This run uses the IHP SG13G2 PDK with a modified .lib file. The gates' delay, capacitance and power values were changed, so the results differ from those of the original IHP SG13G2. The other PDK files (.lef, .gds, wire RC) are unchanged.

<file path="config.mk">
export PLATFORM = ihp-sg13g2
export DESIGN_NAME = iir_input_fifo
export DESIGN_NICKNAME = d
export VERILOG_FILES = /design/src/rtl/iir_input_fifo.sv
export SDC_FILE = /design/constraint.sdc
export NUM_CORES = 1
export LEC_CHECK = 0
export ABC_CLOCK_PERIOD_IN_PS = 1800
export BUFFER_PORTS_ARGS = -buffer_cell sg13g2_buf_2
export CORE_MARGIN = 20
export CORE_UTILIZATION = 50
export DETAILED_ROUTE_END_ITERATION = 10
export GPL_TIMING_DRIVEN = 0
export LIB_FILES = /design/modified/sg13g2_stdcell_typ_1p20V_25C.lib
export PLACE_DENSITY = 0.73
export SYNTH_ARGS = -nofsm -noshare
export SYNTH_HDL_FRONTEND = slang
export SYNTH_SLANG_ARGS = --single-unit
</file>
<file path="constraint.sdc">
create_clock -name clk -period 1.8 [get_ports clk]
set_input_delay 0.54 -clock clk [delete_from_list [all_inputs] [get_ports clk]]
set_output_delay 0.54 -clock clk [all_outputs]
set_load 0.1 [all_outputs]
</file>
<file path="src/rtl/iir_input_fifo.sv">
// Input stage for iir_section2: buffers valid/ready samples, then streams exactly one per clock
// once PREFILL samples are stored; feeds zeros and re-primes on underflow.
module iir_input_fifo #(
    parameter int W       = 11,
    parameter int DEPTH   = 8,
    parameter int PREFILL = 4
) (
    input  logic                         clk,
    input  logic                         rst,
    input  logic signed [W-1:0]          din,
    input  logic                         din_valid,
    output logic                         din_ready,
    output logic signed [W-1:0]          x,
    output logic                         running,
    output logic                         underflow,
    output logic [$clog2(DEPTH+1)-1:0]   level
);
    localparam int LW = $clog2(DEPTH + 1);
    localparam int AW = (DEPTH > 1) ? $clog2(DEPTH) : 1;

    typedef enum logic {PRIME, RUN} state_t;

    state_t              state_reg, state_next;
    logic [AW-1:0]       wptr_reg, rptr_reg;
    logic [LW-1:0]       level_reg, level_next;
    logic signed [W-1:0] x_reg;
    logic                underflow_reg, underflow_next;
    logic                wr, rd;

    logic signed [W-1:0] mem [DEPTH];

    // A full FIFO refuses writes even when a pop happens on the same edge.
    assign din_ready = (level_reg != LW'(DEPTH));
    assign wr        = din_valid && din_ready;
    assign rd        = (state_reg == RUN) && (level_reg != '0);

    always_comb begin
        state_next     = state_reg;
        underflow_next = underflow_reg;
        case (state_reg)
            PRIME: begin
                if (level_reg >= LW'(PREFILL))
                    state_next = RUN;
            end
            RUN: begin
                if (level_reg == '0) begin
                    underflow_next = 1'b1;
                    state_next     = PRIME;
                end
            end
            default: state_next = PRIME;
        endcase
    end

    always_comb begin
        level_next = level_reg;
        case ({wr, rd})
            2'b10:   level_next = level_reg + 1'b1;
            2'b01:   level_next = level_reg - 1'b1;
            default: level_next = level_reg;
        endcase
    end

    always_ff @(posedge clk) begin
        if (rst) begin
            state_reg     <= PRIME;
            level_reg     <= '0;
            wptr_reg      <= '0;
            rptr_reg      <= '0;
            underflow_reg <= 1'b0;
        end else begin
            state_reg     <= state_next;
            level_reg     <= level_next;
            underflow_reg <= underflow_next;
            if (wr)
                wptr_reg <= wptr_reg + 1'b1;
            if (rd)
                rptr_reg <= rptr_reg + 1'b1;
        end
    end

    // Storage words carry no reset so the array maps onto block/distributed RAM.
    always_ff @(posedge clk) begin
        if (wr)
            mem[wptr_reg] <= din;
    end

    // Registered read doubles as the x output register; zero whenever nothing is popped.
    always_ff @(posedge clk) begin
        if (rst)
            x_reg <= '0;
        else if (rd)
            x_reg <= mem[rptr_reg];
        else
            x_reg <= '0;
    end

    assign x         = x_reg;
    assign running   = (state_reg == RUN);
    assign underflow = underflow_reg;
    assign level     = level_reg;
endmodule
</file>
<file path="ihp-sg13g2_excerpts/config.mk">
# From ihp-sg13g2/config.mk (excerpt)
# A value set with ?= is a default, which the design's own settings replace.
export DONT_USE_CELLS += \
sg13g2_lgcp_1 \
sg13g2_sighold \
sg13g2_slgcp_1 \
sg13g2_dfrbp_2
export IO_PLACER_V ?= Metal2
export IO_PLACER_H ?= Metal3
export MIN_ROUTING_LAYER    ?= Metal2
export MAX_ROUTING_LAYER    ?= Metal5
</file>
<file path="ihp-sg13g2_excerpts/tech.lef">
# From ihp-sg13g2/lef/sg13g2_tech.lef (excerpt)
LAYER Metal1
  TYPE ROUTING ;
  DIRECTION HORIZONTAL ;
  PITCH 0.42 ;
  WIDTH 0.16 ;
END Metal1
LAYER Metal2
  TYPE ROUTING ;
  DIRECTION VERTICAL ;
  PITCH 0.48 ;
  WIDTH 0.20 ;
END Metal2
LAYER Metal3
  TYPE ROUTING ;
  DIRECTION HORIZONTAL ;
  PITCH 0.42 ;
  WIDTH 0.20 ;
END Metal3
LAYER Metal4
  TYPE ROUTING ;
  DIRECTION VERTICAL ;
  PITCH 0.48 ;
  WIDTH 0.20 ;
END Metal4
LAYER Metal5
  TYPE ROUTING ;
  DIRECTION HORIZONTAL ;
  PITCH 0.42 ;
  WIDTH 0.20 ;
END Metal5
# From ihp-sg13g2/lef/sg13g2_stdcell.lef (excerpt)
SITE CoreSite
  CLASS CORE ;
  SIZE 0.48 BY 3.78 ;
END CoreSite
</file>
<file path="ihp-sg13g2_excerpts/setRC.tcl">
# From ihp-sg13g2/setRC.tcl (excerpt)
# Resistance in kohm and capacitance in pF, per um of wire. Final timing uses extracted values instead.
set_layer_rc -layer Metal2 -resistance 2.53519E-03 -capacitance 1.69121E-04
set_layer_rc -layer Metal3 -resistance 1.54329E-03 -capacitance 1.82832E-04
set_layer_rc -layer Metal4 -resistance 6.31424E-04 -capacitance 1.66454E-04
set_layer_rc -layer Metal5 -resistance 6.84051E-04 -capacitance 8.57431E-05
set_wire_rc -signal -resistance 2.07259E-03 -capacitance 1.73072E-04
set_wire_rc -clock -resistance 2.48603E-03 -capacitance 1.44812E-04
</file>
<file path="ihp-sg13g2_excerpts/modified/cells.lib">
/* Modified .lib (not the original IHP SG13G2 values) */
/* An excerpt, not the whole library; the values are the modified ones that the flow read. It holds,
   for a selection of cell families, the type with the most total area after synthesis (run 1). It
   also covers part of the worst setup path after synthesis (run 1). Delay tables are given for some
   arcs of that path, cut to the rows and columns near its slews and loads. The other tables are
   samples, cut to their first index points. Everything else is left out. */
/* /design/modified/sg13g2_stdcell_typ_1p20V_25C.lib (modified) */
library (sg13g2_stdcell_typ_1p20V_25C) {
  delay_model : table_lookup;
  capacitive_load_unit (1,pf);
  leakage_power_unit : "1pW";
  time_unit : "1ns";
  voltage_unit : "1V";
  nom_voltage : 1.2;
  power_lut_template (POWER_7x7ds1) {
    variable_1 : input_transition_time;
    variable_2 : total_output_net_capacitance;
  }
  lu_table_template (TIMING_DELAY_7x7ds1) {
    variable_1 : input_net_transition;
    variable_2 : total_output_net_capacitance;
  }
  power_lut_template (passive_POWER_7x1ds1) {
    variable_1 : input_transition_time;
  }
  cell (sg13g2_a21oi_1) {
    area : 9.072;
    cell_leakage_power : 107.608;
    pin (Y) {
      direction : "output";
      function : "!((A1*A2)+B1)";
      max_capacitance : 0.3;
      timing () {
        related_pin : "A1";
        timing_sense : negative_unate;
        timing_type : combinational;
        cell_rise (TIMING_DELAY_7x7ds1) {
          index_1 ("0.0186, 0.0966, 0.174");
          index_2 ("0.001, 0.0234");
          values ( \
            "0.0586378, 0.223379", \
            "0.0908097, 0.263952", \
            "0.108421, 0.298065" \
          );
        }
      }
    }
    pin (A1) {
      direction : "input";
      capacitance : 0.002381;
    }
    pin (A2) {
      direction : "input";
      capacitance : 0.0024091;
    }
    pin (B1) {
      direction : "input";
      capacitance : 0.00227385;
    }
  }
  cell (sg13g2_and2_1) {
    area : 9.072;
    cell_leakage_power : 94.9509;
    pin (X) {
      direction : "output";
      function : "(A*B)";
      max_capacitance : 0.3;
      timing () {
        related_pin : "A";
        timing_sense : positive_unate;
        timing_type : combinational;
        cell_rise (TIMING_DELAY_7x7ds1) {
          index_1 ("0.0186, 0.0966");
          index_2 ("0.001, 0.0234");
          values ( \
            "0.0649715, 0.13238", \
            "0.0965175, 0.16488" \
          );
        }
      }
    }
    pin (A) {
      direction : "input";
      capacitance : 0.00216118;
    }
    pin (B) {
      direction : "input";
      capacitance : 0.0021557;
    }
  }
  cell (sg13g2_buf_16) {
    area : 45.36;
    pin (X) {
      direction : "output";
      function : "A";
      max_capacitance : 4.8;
      timing () {
        related_pin : "A";
        timing_sense : positive_unate;
        timing_type : combinational;
        cell_fall (TIMING_DELAY_7x7ds1) {
          index_1 ("0.174, 0.3294, 0.6408");
          index_2 ("0.001, 0.3744");
          values ( \
            "0.174644, 0.272327", \
            "0.224437, 0.328896", \
            "0.29258, 0.409935" \
          );
        }
      }
    }
    pin (A) {
      direction : "input";
      capacitance : 0.0126169;
    }
  }
  cell (sg13g2_buf_8) {
    area : 23.5872;
    cell_leakage_power : 942.058;
    pin (X) {
      direction : "output";
      function : "A";
      max_capacitance : 2.4;
      internal_power () {
        related_pin : "A";
        rise_power (POWER_7x7ds1) {
          index_1 ("0.0186, 0.0966");
          index_2 ("0.001, 0.1872, 0.312");
          values ( \
            "0.061264, 0.0682707, 0.0686251", \
            "0.0600571, 0.0649055, 0.0665819" \
          );
        }
      }
    }
    pin (A) {
      direction : "input";
      capacitance : 0.00633868;
    }
  }
  cell (sg13g2_dfrbpq_1) {
    area : 48.9888;
    cell_leakage_power : 546.252;
    pin (Q) {
      direction : "output";
      function : "IQ";
      max_capacitance : 0.3;
      timing () {
        related_pin : "CLK";
        timing_sense : non_unate;
        timing_type : rising_edge;
        cell_fall (TIMING_DELAY_7x7ds1) {
          index_1 ("0.0186, 0.0966, 0.174");
          index_2 ("0.108, 0.18");
          values ( \
            "0.606573, 0.849843", \
            "0.66424, 0.908216", \
            "0.702789, 0.945997" \
          );
        }
      }
    }
    pin (CLK) {
      direction : "input";
      capacitance : 0.00204956;
      internal_power () {
        rise_power (passive_POWER_7x1ds1) {
          index_1 ("0.0186, 0.0966, 0.174");
          values ( \
            "0.0131457, 0.012686, 0.0127174" \
          );
        }
      }
    }
    pin (D) {
      direction : "input";
      capacitance : 0.00105052;
    }
    pin (RESET_B) {
      direction : "input";
      capacitance : 0.00376413;
    }
    ff (IQ,IQN) {
      clear : "RESET_B'";
      clocked_on : "CLK";
      next_state : "D";
    }
  }
  cell (sg13g2_inv_1) {
    area : 5.4432;
    cell_leakage_power : 56.7029;
    pin (Y) {
      direction : "output";
      function : "!(A)";
      max_capacitance : 0.3;
      timing () {
        related_pin : "A";
        timing_sense : negative_unate;
        timing_type : combinational;
        cell_rise (TIMING_DELAY_7x7ds1) {
          index_1 ("0.0186, 0.0966");
          index_2 ("0.001, 0.0234");
          values ( \
            "0.0199478, 0.08235", \
            "0.0386384, 0.123558" \
          );
        }
      }
    }
    pin (A) {
      direction : "input";
      capacitance : 0.00220794;
    }
  }
  cell (sg13g2_mux2_1) {
    area : 18.144;
    cell_leakage_power : 263.583;
    pin (X) {
      direction : "output";
      function : "(!S*A0)+(S*A1)";
      max_capacitance : 0.3;
      timing () {
        related_pin : "A0";
        timing_sense : positive_unate;
        timing_type : combinational;
        cell_rise (TIMING_DELAY_7x7ds1) {
          index_1 ("0.0186, 0.0966, 0.174");
          index_2 ("0.001, 0.0234");
          values ( \
            "0.0800954, 0.151691", \
            "0.1161, 0.188033", \
            "0.1406, 0.213439" \
          );
        }
      }
      internal_power () {
        related_pin : "S";
        rise_power (POWER_7x7ds1) {
          index_1 ("0.0186, 0.0966");
          index_2 ("0.001, 0.0234, 0.039");
          values ( \
            "0.0159751, 0.016645, 0.0166934", \
            "0.0158144, 0.0164502, 0.016553" \
          );
        }
      }
    }
    pin (A0) {
      direction : "input";
      capacitance : 0.00294738;
    }
    pin (A1) {
      direction : "input";
      capacitance : 0.00305769;
    }
    pin (S) {
      direction : "input";
      capacitance : 0.00535333;
    }
  }
  cell (sg13g2_nand2_1) {
    area : 7.2576;
    pin (Y) {
      direction : "output";
      function : "!(A*B)";
      max_capacitance : 0.3;
      timing () {
        related_pin : "B";
        timing_sense : negative_unate;
        timing_type : combinational;
        cell_fall (TIMING_DELAY_7x7ds1) {
          index_1 ("0.174, 0.3294, 0.6408");
          index_2 ("0.0648, 0.108");
          values ( \
            "0.47484, 0.700957", \
            "0.560883, 0.791903", \
            "0.708211, 0.960847" \
          );
        }
      }
    }
    pin (A) {
      direction : "input";
      capacitance : 0.00245304;
    }
    pin (B) {
      direction : "input";
      capacitance : 0.0025314;
    }
  }
  cell (sg13g2_nand3_1) {
    area : 9.072;
    cell_leakage_power : 59.2857;
    pin (Y) {
      direction : "output";
      function : "!(A*B*C)";
      max_capacitance : 0.3;
    }
    pin (A) {
      direction : "input";
      capacitance : 0.0024478;
    }
    pin (B) {
      direction : "input";
      capacitance : 0.00255807;
    }
    pin (C) {
      direction : "input";
      capacitance : 0.00253229;
    }
  }
  cell (sg13g2_nor2_1) {
    area : 7.2576;
    cell_leakage_power : 103.654;
    pin (Y) {
      direction : "output";
      function : "!(A+B)";
      max_capacitance : 0.3;
    }
    pin (A) {
      direction : "input";
      capacitance : 0.00288865;
    }
    pin (B) {
      direction : "input";
      capacitance : 0.00277311;
    }
  }
  cell (sg13g2_nor3_2) {
    area : 16.3296;
    pin (Y) {
      direction : "output";
      function : "!(A+B+C)";
      max_capacitance : 0.6;
      timing () {
        related_pin : "A";
        timing_sense : negative_unate;
        timing_type : combinational;
        cell_rise (TIMING_DELAY_7x7ds1) {
          index_1 ("0.0186, 0.0966");
          index_2 ("0.001, 0.0468");
          values ( \
            "0.0747078, 0.293729", \
            "0.101533, 0.323002" \
          );
        }
      }
    }
    pin (A) {
      direction : "input";
      capacitance : 0.00547171;
    }
    pin (B) {
      direction : "input";
      capacitance : 0.00546421;
    }
    pin (C) {
      direction : "input";
      capacitance : 0.00529326;
    }
  }
  cell (sg13g2_o21ai_1) {
    area : 9.072;
    cell_leakage_power : 183.628;
    pin (Y) {
      direction : "output";
      function : "!((A1+A2)*B1)";
      max_capacitance : 0.3;
      timing () {
        related_pin : "A1";
        timing_sense : negative_unate;
        timing_type : combinational;
        cell_rise (TIMING_DELAY_7x7ds1) {
          index_1 ("0.0186, 0.0966, 0.174");
          index_2 ("0.001, 0.0234");
          values ( \
            "0.100931, 0.337677", \
            "0.143976, 0.386608", \
            "0.171965, 0.428485" \
          );
        }
      }
    }
    pin (A1) {
      direction : "input";
      capacitance : 0.00249495;
    }
    pin (A2) {
      direction : "input";
      capacitance : 0.00247204;
    }
    pin (B1) {
      direction : "input";
      capacitance : 0.00237513;
    }
  }
  cell (sg13g2_or4_2) {
    area : 16.3296;
    cell_leakage_power : 146.273;
    pin (X) {
      direction : "output";
      function : "(A+B+C+D)";
      max_capacitance : 0.6;
      timing () {
        related_pin : "A";
        timing_sense : positive_unate;
        timing_type : combinational;
        cell_rise (TIMING_DELAY_7x7ds1) {
          index_1 ("0.0186, 0.0966, 0.174");
          index_2 ("0.001, 0.0468, 0.078");
          values ( \
            "0.118904, 0.234606, 0.30247", \
            "0.188341, 0.304426, 0.372234", \
            "0.23889, 0.357729, 0.425098" \
          );
        }
      }
    }
    pin (A) {
      direction : "input";
      capacitance : 0.00261928;
    }
    pin (B) {
      direction : "input";
      capacitance : 0.00254503;
    }
    pin (C) {
      direction : "input";
      capacitance : 0.00251277;
    }
    pin (D) {
      direction : "input";
      capacitance : 0.00242562;
    }
  }
  cell (sg13g2_tiehi) {
    area : 7.2576;
    cell_leakage_power : 71.4213;
    pin (L_HI) {
      direction : "output";
      function : "1";
    }
  }
  cell (sg13g2_xor2_1) {
    area : 14.5152;
    cell_leakage_power : 234.718;
    pin (X) {
      direction : "output";
      function : "(A^B)";
      max_capacitance : 0.3;
      timing () {
        related_pin : "A";
        timing_sense : non_unate;
        timing_type : combinational;
        cell_rise (TIMING_DELAY_7x7ds1) {
          index_1 ("0.0186, 0.0966, 0.174");
          index_2 ("0.001, 0.0234");
          values ( \
            "0.0951364, 0.308881", \
            "0.14149, 0.362503", \
            "0.169857, 0.407641" \
          );
        }
      }
    }
    pin (A) {
      direction : "input";
      capacitance : 0.00608999;
    }
    pin (B) {
      direction : "input";
      capacitance : 0.00544375;
    }
  }
}
</file>
(results with the modified .lib)
# After elaboration in Yosys (flattened, before gate mapping)
# Memory sizes are Yosys's and may differ from the RTL's. A register that Yosys moved wholly into a read port is not among the register bits.
# Cells that the tools add are included.
# W data, S select, Z words.
# totals
mem_count	1
ff_bits	12
wordCells	29
ram_bits	88
output_inout_bits	18
inputBits	14
# op_classes
n_bitwise	2
magnitude_cmp	1
muxes	6
n_reduce_logical	7
addsub	4
n_eq_ne	3
# memory_table
memory	depth	width	read_ports	rd_clocked_by_memory_dff	write_ports	line_no	rtl
mem	8	11	1	1	1	30	logic signed [W-1:0] mem [DEPTH];
# op_table
operator	count
$pmux W4 S2	1
$add A3 B1 Y3 const B	2
$add A4 B1 Y4 const B	1
$ge A4 B3 Y1 const B	1
$logic_not A4 Y1	1
$mux W1	4
$ne A4 B4 Y1 const B	1
$reduce_bool A4 Y1	1
$sub A4 B1 Y4 const B	1
$eq A2 B1 Y1 const B	1
$eq A2 B2 Y1 const B	1
$logic_and A1 B1 Y1	2
$not A1 Y1	2
$pmux W1 S2	1
$reduce_and A2 Y1	1
$reduce_bool A2 Y1	1
$reduce_or A2 Y1	1

# Logic depth before layout (Yosys ltp)
# Gate-level depths: netlist (run 1).
# logic_depth
depth_word	4
depth_mapped	7
ltp_nobuf	4

# Worst setup path before layout (run 1)
# Ideal clock, no wire load.
# synth_path
kind	register -> output
startpoint	register level_reg[2], in the netlist level[2]
endpoint	output port din_ready
n_path_buf	1
arrival_ns	1.728
path_slack_ns	-0.468
stages_incl_launch_ff	4
path_cell_list	dfrbpq_1 > buf_16 > nor3_2 > nand2_1
# synth_via
elab_chain_len	1
# synth_rtl
element	line_no	rtl
from (decl)	25	logic [LW-1:0] level_reg, level_next;
from (signal assigned)	73	level_reg <= level_next;
$ne A4 B4 Y1	33	assign din_ready = (level_reg != LW'(DEPTH));
to (decl)	12	output logic din_ready,
# No other way between the ends.

# Final worst setup path (run 1)
# layout_path
startpoint	register level_reg[1], in the netlist level[1]
endpoint	output port din_ready
# The elaborated chain is that of the path after synthesis.

# Use of the excerpt's cells after synthesis (run 1)
# synth_cell_usage
cell_type	count	area_um2
dfrbpq_1	111	5437.8
mux2_1	90	1633.0
buf_8	9	212.3
nor2_1	23	166.9
a21oi_1	16	145.2
xor2_1	4	58.1
or4_2	3	49.0
buf_16	1	45.4
nand3_1	5	45.4
nand2_1	5	36.3
inv_1	6	32.7
and2_1	2	18.1
o21ai_1	2	18.1
nor3_2	1	16.3
tiehi	1	7.3
types not in the excerpt (16)	89	1518.6
all cells	368	9440.3

# Cell delays on the worst setup path before layout (run 1)
# Ideal clock, no wire load.
# synth_path_start
kind	register -> output
launch_clk_at_ns	0.0000
# synth_arcs
cell_type	pins	edges	input_transition_ns	fanout	load_pF	arc_delay_ns	t_out_ns
dfrbpq_1	CLK to Q	rise to fall	0.0000	2	0.1124	0.6077	0.6077
buf_16	A to X	fall to fall	0.5270	8	0.0232	0.2744	0.8821
nor3_2	A to Y	fall to rise	0.0594	6	0.0170	0.1659	1.0480
nand2_1	B to Y	rise to fall	0.2110	1	0.1000	0.6805	1.7285
# synth_path_end
arrival_ns	1.7285
required_time_ns	1.2600
path_slack_ns	-0.4685

(results with the modified .lib)
==> reports/results.ini, run 1 <==
[run_status]
status = finished with violations
violations = fanout limit, setup timing

[setup_path]
worstPathArrival_ns = 1.28
crit_path_max_fanout = 4
reg2reg_depth = 8
path_class = flop to output pin
start_kind = flop
required_ns = 1.26
crit_path_end_kind = output pin

[routing]
dr.pass1.iters = 4
wl_metal2_um = 9480
vias = 3192
antenna_left = 0
top_layer_used = Metal4
wirelength_um = 16800
wire_per_inst_um = 29.7
drcViolationCount = 0
route.metal3.wl_um = 6920
vias_per_cell = 5.63
drt_iter0_drc = 203
wl_metal4_um = 417

[final_layout]
syn_to_final_growth_pct = 22.4
drive_above_1_share = 0.159
final_nets = 569
fillers = 853
layout_commonest_cell = tiehi
largest_reg_flops = 88
insertedDiodeCount = 0
instances_no_fill = 567
final_cell_mix = tiehi (111), dfrbpq_1 (107), mux2_1 (90)

[clock_tree]
cts_buffer_depth = 2
clkSlewWorstSetupHoldPaths_ns = 0.05
cts_buffers = 17
cts_tree = done
cts_sinks = 111
cts_max_level = 4
cts_hold_buffers = 0
clk_latency_ns = 0.44
root_buffer = buf_4

[die]
start_util = 0.522
die_area_mm2 = 0.0315
coreArea_mm2 = 0.0181
die_h_um = 177
row_count = 35
taps = 0
ios = 32
dieWidth_um = 177

[sta]
hold_viol_final = 0
max_freq_ghz = 0.550
slew_headroom = 0.849
finalCritPeriodShare = 1.01
fin_crit_ns = 1.82
finalWorstSetupSlack_ns = -0.0190
fin_setup_tns_ns = -0.0439
drv_fanout = 1
setup_viol = 5
holdWs_ns = 0.391
clock_skew_ns = 0.00480
rsz0062_at_grt = true
worstMarginPinSlew_ns = 0.380
maxSlewViolCount = 0

[pwr]
leakagePower_uw = 0.594
pwr_density_cell_mw_per_mm2 = 641
ir_worst_vdd_uv = 4260

[global_routing]
grt_pass1_vias = 3377
antenna_found_initial = 0
grt_usage = 0.0750
grt_pass1_wl_um = 25600
grt_start_max_net_pins = 17
grt_overflow = 0

[placement]
post-place-cells = 515
io_buffer_count = 18
gp_congestion = 0.471
post-place-ws_ns = -0.451
dp_hpwl_um = 12000

[synth]
synthCells = 368
synth_cell_types = 31
syn_area_mm2 = 0.00944
synth_seq_area_share = 0.576
synth_seq_cells = 111
synth_area_per_cell_um2 = 25.7
yosys_warnings = 1

[worst_hold_path]
hp-class = input port to flop
hold_path_depth = 2

[job]
maxCapViolations = 0

## what timing repair did
action | 4_1_cts | 5_1_grt
setup buffers | 8 | 17
pin swaps | 4 | 8
setup endpoints to repair | 78 | 78
gates resized for setup | 41 | 16
## kinds of logic (layout without fill, tap and decap cells)
group | Yosys count | count (layout) | share of synthesized area
other | 1 | 111 | 0.000769
xor gates and xnor gates | 5 | 5 | 0.00769
and+or+nand+nor | 67 | 67 | 0.0661
AOI/OAI and AO/OA | 23 | 23 | 0.0242
muxes | 112 | 112 | 0.262
buffers and inverters | 49 | 138 | 0.0634
DFF | 111 | 111 | 0.576
## critical path, stage by stage (launching register included)
cell and delay [ns]:
dfrbpq_2 0.30, buf_8 0.11, nor3_2 0.13, nand2_2 0.14
buf_16 0.16
## final cells by class
type / instances / area, um2 / share of cell area
Sequential cell: 111 / 5450 / 0.471
Multi-Input combinational cell: 207 / 3400 / 0.294
Timing Repair Buffer: 61 / 860 / 0.0744
Tie cell: 111 / 806 / 0.0697
Buffer: 40 / 521 / 0.0450
Clock buffer: 30 / 486 / 0.0421
Inverter: 6 / 32.7 / 0.00283
Clock inverter: 1 / 5.44 / 0.000471
## metal layers
metal | vias up | GRT usage
Metal1 | 1693 | -
Metal2 | 1447 | 0.196
Metal3 | 52 | 0.114
Metal4 | 0 | 0
Metal5 | - | 0
## through the flow
| stage | power (uW) | util | instance area [um2] |
|---|---|---|---|
| after floorplan | 5520 | - | 10300 |
| after global placement | 5620 | 0.576 | 10400 |
| after detailed placement | 5670 | 0.584 | 10600 |
| after CTS | 7410 | 0.628 | 11400 |
| after global routing | 7600 | 0.639 | 11600 |
| final | 7410 | 0.639 | 11600 |
## cell usage after synthesis
cell | count | area [um2]
dfrbpq_1 | 111 | 5440
mux2_1 | 90 | 1630
nor2_1 | 23 | 167
mux4_1 | 22 | 838
buf_1 | 19 | 138
a21oi_1 | 16 | 145
nor2b_1 | 15 | 136
buf_8 | 9 | 212
buf_4 | 8 | 116
buf_2 | 6 | 54.4
inv_1 | 6 | 32.7
nand2_1 | 5 | 36.3
nand3_1 | 5 | 45.4
nor4_1 | 4 | 43.5
xor2_1 | 4 | 58.1
nor3_1 | 3 | 27.2
or4_2 | 3 | 49.0
a21o_1 | 2 | 25.4
and2_1 | 2 | 18.1
nor4_2 | 2 | 43.5
o21ai_1 | 2 | 18.1
or2_1 | 2 | 18.1
a21oi_2 | 1 | 14.5
a221oi_1 | 1 | 14.5
a22oi_1 | 1 | 10.8
and3_1 | 1 | 12.7
buf_16 | 1 | 45.4
nand4_1 | 1 | 10.9
nor3_2 | 1 | 16.3
tiehi | 1 | 7.26
xnor2_1 | 1 | 14.5
## power by group
part | internal, uW | switching, uW | total (uW)
clock network | 1250 | 491 | 1740
logic | 671 | 202 | 873
registers | 4630 | 157 | 4790
## path summary, 6_finish.rpt
| check | endpoint | start | slack (ns) |
|---|---|---|---|
| worst max-delay path | din_ready | level[1] | -0.02 |
| worst min-delay path | level[3] | rst | 0.39 |
| worst max register to register | mem[0][9] | level[1] | -0.01 |
| worst min register to register | underflow | underflow | 0.42 |
Note: power is estimated with default switching activity, not from simulation.
==> run 2: changes to the inputs <==
Settings changed: CAP_MARGIN from default to 20, CORE_ASPECT_RATIO from default to 0.6.
(results with the modified .lib)
==> run 2 against run 1 <==
Effect of this change: the flow finishes with violations (fanout limit); setup slack better by 0.050 ns; maximum frequency rose by 2.8%; clock power is 70% higher; clock-buffer cell count grew 1; core utilization increased by 2.5 points; register-to-register slack improved by 0.06 ns.
==> reports/results.ini, run 2 (synthesis gave the netlist of run 1 again) <==
[global_routing]
grt_overflow = 0  ; unchanged
grt_pass1_wl_um = 25700  ; +0.45%
grt_usage = 0.0718  ; -0.00322
grt_pass1_vias = 3645  ; +7.9%
antenna_found_initial = 0  ; unchanged
grt_start_max_net_pins = 17  ; unchanged

[clock_tree]
cts_sinks = 111  ; unchanged
cts_tree = done
clk_latency_ns = 0.38  ; -0.06 ns
cts_buffer_depth = 2  ; unchanged
cts_hold_buffers = 0  ; unchanged
cts_buffers = 17  ; unchanged
cts_max_level = 4  ; unchanged
clkSlewWorstSetupHoldPaths_ns = 0.04  ; about the same
root_buffer = buf_8

[final_layout]
insertedDiodeCount = 0  ; unchanged
fillers = 789  ; -7.5%
layout_commonest_cell = tiehi
drive_above_1_share = 0.160  ; +0.00161
final_cell_mix = tiehi (111), dfrbpq_1 (107), mux2_1 (90)
multi_input_area_mm2 = 0.00341  ; +0.16%
seq_area_mm2 = 0.00545  ; unchanged
syn_to_final_growth_pct = 27.0
largest_reg_flops = 88  ; unchanged
final_nets = 581  ; +2.1%

[routing]
drt_iter0_drc = 147  ; -28%
vias = 3238  ; +1.4%
route.metal3.wl_um = 8310  ; +20%
wire_per_inst_um = 28.7  ; -3.1%
drcViolationCount = 0  ; unchanged
dr.pass1.iters = 4  ; unchanged
vias_per_cell = 5.58  ; -0.83%
wl_metal2_um = 8240  ; -13%
wl_metal4_um = 110  ; -74%
wirelength_um = 16700  ; -0.93%
antenna_left = 0  ; unchanged

[sta]
rsz0062_at_grt = true
fin_setup_tns_ns = 0  ; +0.0439 ns
max_freq_ghz = 0.565  ; +2.8%
finalCritPeriodShare = 0.983  ; -0.0276
hold_viol_final = 0  ; unchanged
drv_fanout = 1  ; unchanged
worstMarginPinSlew_ns = 0.352  ; -0.0274 ns
slew_headroom = 0.860  ; +0.0109
clock_skew_ns = 0.00438  ; -0.000417 ns
fin_crit_ns = 1.77  ; -0.0496 ns
setup_viol = 0  ; -5
maxSlewViolCount = 0  ; unchanged

[setup_path]
crit_path_max_fanout = 4  ; unchanged
worstPathArrival_ns = 1.23  ; -0.05 ns
slowest_stage = dfrbpq_2
path_class = flop to output pin
required_ns = 1.26  ; about the same
crit_path_end_kind = output pin
crit_buf_inv = 1  ; -1
cp_slowest_stage_delay_ns = 0.31  ; about the same
path_cells = nor3_2, nand2_2, buf_16
start_kind = flop
crit_family = simple AND/OR/NAND/NOR gates

[die]
coreArea_mm2 = 0.0181  ; -0.12%
dieWidth_um = 217  ; +23%
die_area_mm2 = 0.0318  ; +1.1%
taps = 0  ; unchanged
start_util = 0.522  ; +0.000628
die_h_um = 146  ; -17%
row_count = 27  ; -23%
ios = 32  ; unchanged

[pwr]
fin_total_pwr_uw = 8660  ; +17%
ir_worst_vdd_uv = 4640  ; +9.0%
leakagePower_uw = 0.582  ; -2.0%
pwr_density_cell_mw_per_mm2 = 722  ; +13%

[placement]
io_buffer_count = 18  ; unchanged
dp_hpwl_um = 11900  ; -0.70%
gp_congestion = 0.470  ; -0.13%

[job]
maxCapViolations = 0  ; unchanged

[worst_hold_path]
hp-class = flop to flop

[run_status]
status = finished with violations
violations = fanout limit

[run 2: power by group]
group / switching (uW) / total, uW / internal (uW)
clock network: 584 / 2950 / 2360
logic: 209 / 909 / 700
registers: 158 / 4800 / 4640
[run 2: final timing paths]
kind	from	endpoint	slack, ns	cells after the start
setup / recovery	level[2]	din_ready	0.03	3
hold / removal	mem[2][6]	mem[2][6]	0.44	1
setup reg to reg	level[2]	mem[0][6]	0.05	8
hold reg to reg	mem[2][6]	mem[2][6]	0.44	1
[run 2: timing repair]
| action | 4_1_cts | 5_1_grt |
|---|---|---|
| setup endpoints to repair | 79 | 75 |
| setup buffers | 25 | 13 |
| pin swaps | 10 | 9 |
| cloned | 0 | 0 |
| resized for setup | 39 | 15 |
[run 2: cell type report]
type,count,share of cell area
clock inverters,1,0.000454
tie cells,111,0.0672
clock buffers,31,0.0710
inverters,6,0.00272
repair buffers,73,0.0776
flip-flops and latches,111,0.454
plain buffers,40,0.0427
multi-input cells,207,0.284
[run 2: routing by layer]
layer / vias to the layer above / share of wire / GRT usage
Metal5: - / 0 / 0
Metal4: 0 / 0.0066 / 0
Metal3: 33 / 0.50 / 0.130
Metal2: 1494 / 0.49 / 0.160
Metal1: 1711 / - / -
[run 2: through the flow]
| step | std cells | worst slack (ns) | area (um2) | utilization | hold WS, ns |
|---|---|---|---|---|---|
| global route | 580 | -0.0654 | 12000 | 0.663 | 0.437 |
| finish | 580 | 0.0306 | 12000 | 0.663 | 0.444 |
| CTS | 570 | -0.0602 | 11900 | 0.657 | 0.436 |
| floorplan | 478 | -0.0935 | 10300 | - | 0.412 |
| global placement | 496 | -0.0778 | 10400 | 0.577 | 0.392 |
| detailed placement | 515 | -0.456 | 10600 | 0.585 | 0.427 |
==> run 3: changes to the inputs <==
Settings changed: PLACE_DENSITY 0.73 to 0.83, RECOVER_POWER from default to 100.
(results with the modified .lib)
==> run 3 against run 2 <==
Effect of this change: the run still ends with fanout limit unresolved; first-iteration DRC count grew 31%; cell count shrank 0.34%; cell area is essentially flat; maximum frequency shrank 1.1%; die area is the same; clock-buffer cell count is the same; power grew 0.18%; setup slack lost 0.019 ns; largest cell class unchanged.
==> reports/results.ini, run 3 (synthesis gave the netlist of run 1 again) <==
[run_status]
status = finished with violations
violations = fanout limit

[die]
coreArea_mm2 = 0.0181  ; unchanged
dieWidth_um = 217  ; unchanged
ios = 32  ; unchanged
die_area_mm2 = 0.0318  ; unchanged
row_count = 27  ; unchanged
taps = 0  ; unchanged
start_util = 0.522  ; unchanged
die_h_um = 146  ; unchanged

[sta]
drv_fanout = 1  ; unchanged
worstMarginPinSlew_ns = 0.356  ; +0.00357 ns
hold_viol_final = 0  ; unchanged
rsz0062_at_grt = true
maxSlewViolCount = 0  ; unchanged
slew_headroom = 0.858  ; -0.00142
clock_skew_ns = 0.00514  ; +0.000754 ns
setup_viol = 0  ; unchanged
finalCritPeriodShare = 0.993  ; +0.0105
max_freq_ghz = 0.559  ; -1.1%
fin_crit_ns = 1.79  ; +0.0188 ns

[placement]
io_buffer_count = 18  ; unchanged
gp_congestion = 0.463  ; -1.7%
place_area_mm2 = 0.0106  ; unchanged
dp_hpwl_um = 12100  ; +1.3%

[setup_path]
crit_path_end_kind = output pin
required_ns = 1.26  ; about the same
slowest_stage = dfrbpq_2
cp_slowest_stage_delay_ns = 0.30  ; about the same
start_kind = flop
path_class = flop to output pin
crit_path_max_fanout = 4  ; unchanged
path_cells = buf_8, nor3_2, nand2_2, buf_16
worstPathArrival_ns = 1.25  ; +0.02 ns

[global_routing]
grt_overflow = 0  ; unchanged
grt_start_max_net_pins = 17  ; unchanged
grt_usage = 0.0733  ; +0.00146
grt_pass1_vias = 3527  ; -3.2%
grt_pass1_wl_um = 25700  ; about the same
antenna_found_initial = 0  ; unchanged

[pwr]
p_comb_frac = 0.106  ; about the same
ir_worst_vdd_uv = 12000  ; +160%
p_seq_frac = 0.554  ; about the same
p_sw_uw = 964  ; +1.3%
clkPwrFrac = 0.340  ; about the same
fin_total_pwr_uw = 8670  ; +0.18%
leakagePower_uw = 0.585  ; +0.57%
power.internal_uw = 7710  ; about the same
pwr_density_cell_mw_per_mm2 = 723  ; +0.17%
netSwitchingFraction = 0.111  ; +0.00126

[routing]
drcViolationCount = 0  ; unchanged
vias = 3253  ; +0.46%
dr.pass1.iters = 4  ; unchanged
vias_per_cell = 5.63  ; +0.81%
drt_iter0_drc = 193  ; +31%
antenna_left = 0  ; unchanged
wire_per_inst_um = 29.7  ; +3.5%
wirelength_um = 17200  ; +3.1%

[final_layout]
largest_reg_flops = 88  ; unchanged
final_cell_area_mm2 = 0.0120  ; about the same
syn_to_final_growth_pct = 27.0  ; about the same
fillers = 775  ; -1.8%
final_cell_mix = tiehi (111), dfrbpq_1 (107), mux2_1 (90)
seq_area_mm2 = 0.00545  ; unchanged
drive_above_1_share = 0.156  ; -0.00464
final_nets = 579  ; -0.34%
layout_commonest_cell = tiehi
insertedDiodeCount = 0  ; unchanged
multi_input_area_mm2 = 0.00340  ; -0.16%

[worst_hold_path]
hp-class = flop to flop

[clock_tree]
clkSlewWorstSetupHoldPaths_ns = 0.04  ; about the same
cts_max_level = 4  ; unchanged
clk_latency_ns = 0.39  ; about the same
root_buffer = buf_8
cts_buffers = 17  ; unchanged
cts_hold_buffers = 0  ; unchanged
cts_sinks = 111  ; unchanged
cts_tree = done
cts_buffer_depth = 2  ; unchanged

[job]
maxCapViolations = 0  ; unchanged

run 3: final timing paths:
check,from,slack (ns),depth (start not counted),to
max reg2reg,level[1],0.02,9,mem[0][1]
min,underflow,0.42,2,underflow
min reg2reg,underflow,0.42,2,underflow
max,level[1],0.01,4,din_ready
run 3: layer usage:
metal | track usage | part of all wire | up-vias | wire length, um
Metal5 | 0 | 0 | - | 0
Metal4 | 0.00210 | 0.025 | 0 | 423
Metal3 | 0.124 | 0.47 | 69 | 8130
Metal2 | 0.173 | 0.50 | 1468 | 8620
Metal1 | - | - | 1716 | -
run 3: per-stage QoR:
step	TNS (ns)	instances	worst slack [ns]	util	hold slack, ns
after floorplan	-1.87	478	-0.0935	-	0.412
after global placement	-0.838	496	-0.0518	0.577	0.392
after detailed placement	-26.93	515	-0.442	0.585	0.402
after CTS	-0.561	566	-0.0452	0.652	0.420
after global routing	-1.07	578	-0.0717	0.663	0.456
final	0	578	0.0118	0.663	0.420
run 3: critical path, delay by kind of cell (launching register included):
family	cells	cell delay (ns)
AND/OR/NAND/NOR	2	0.28
buffers and inverters	2	0.28
flip-flops	1	0.30
run 3: area by class of cell:
type,count,area share
Sequential cell,111,0.454
Multi-Input combinational cell,207,0.284
Timing Repair Buffer,70,0.0750
Clock buffer,31,0.0710
Tie cell,111,0.0672
Buffer,41,0.0458
Inverter,6,0.00272
Clock inverter,1,0.000454
run 3: power by group through the flow:
stage               Combinational (uW)  Sequential (uW)  Clock [uW]
floorplan                          720             4810           0
CTS                                870             4800        2980
detailed placement                 823             4850           0
global route                       972             4830        3070
global placement                   788             4830           0
finish                             918             4800        2950
run 3: what timing repair did:
action / 4_1_cts / 5_1_grt
setup buffers: 20 / 14
gates resized for setup: 38 / 15
pin swaps: 7 / 9
endpoints found under the setup margin: 77 / 79
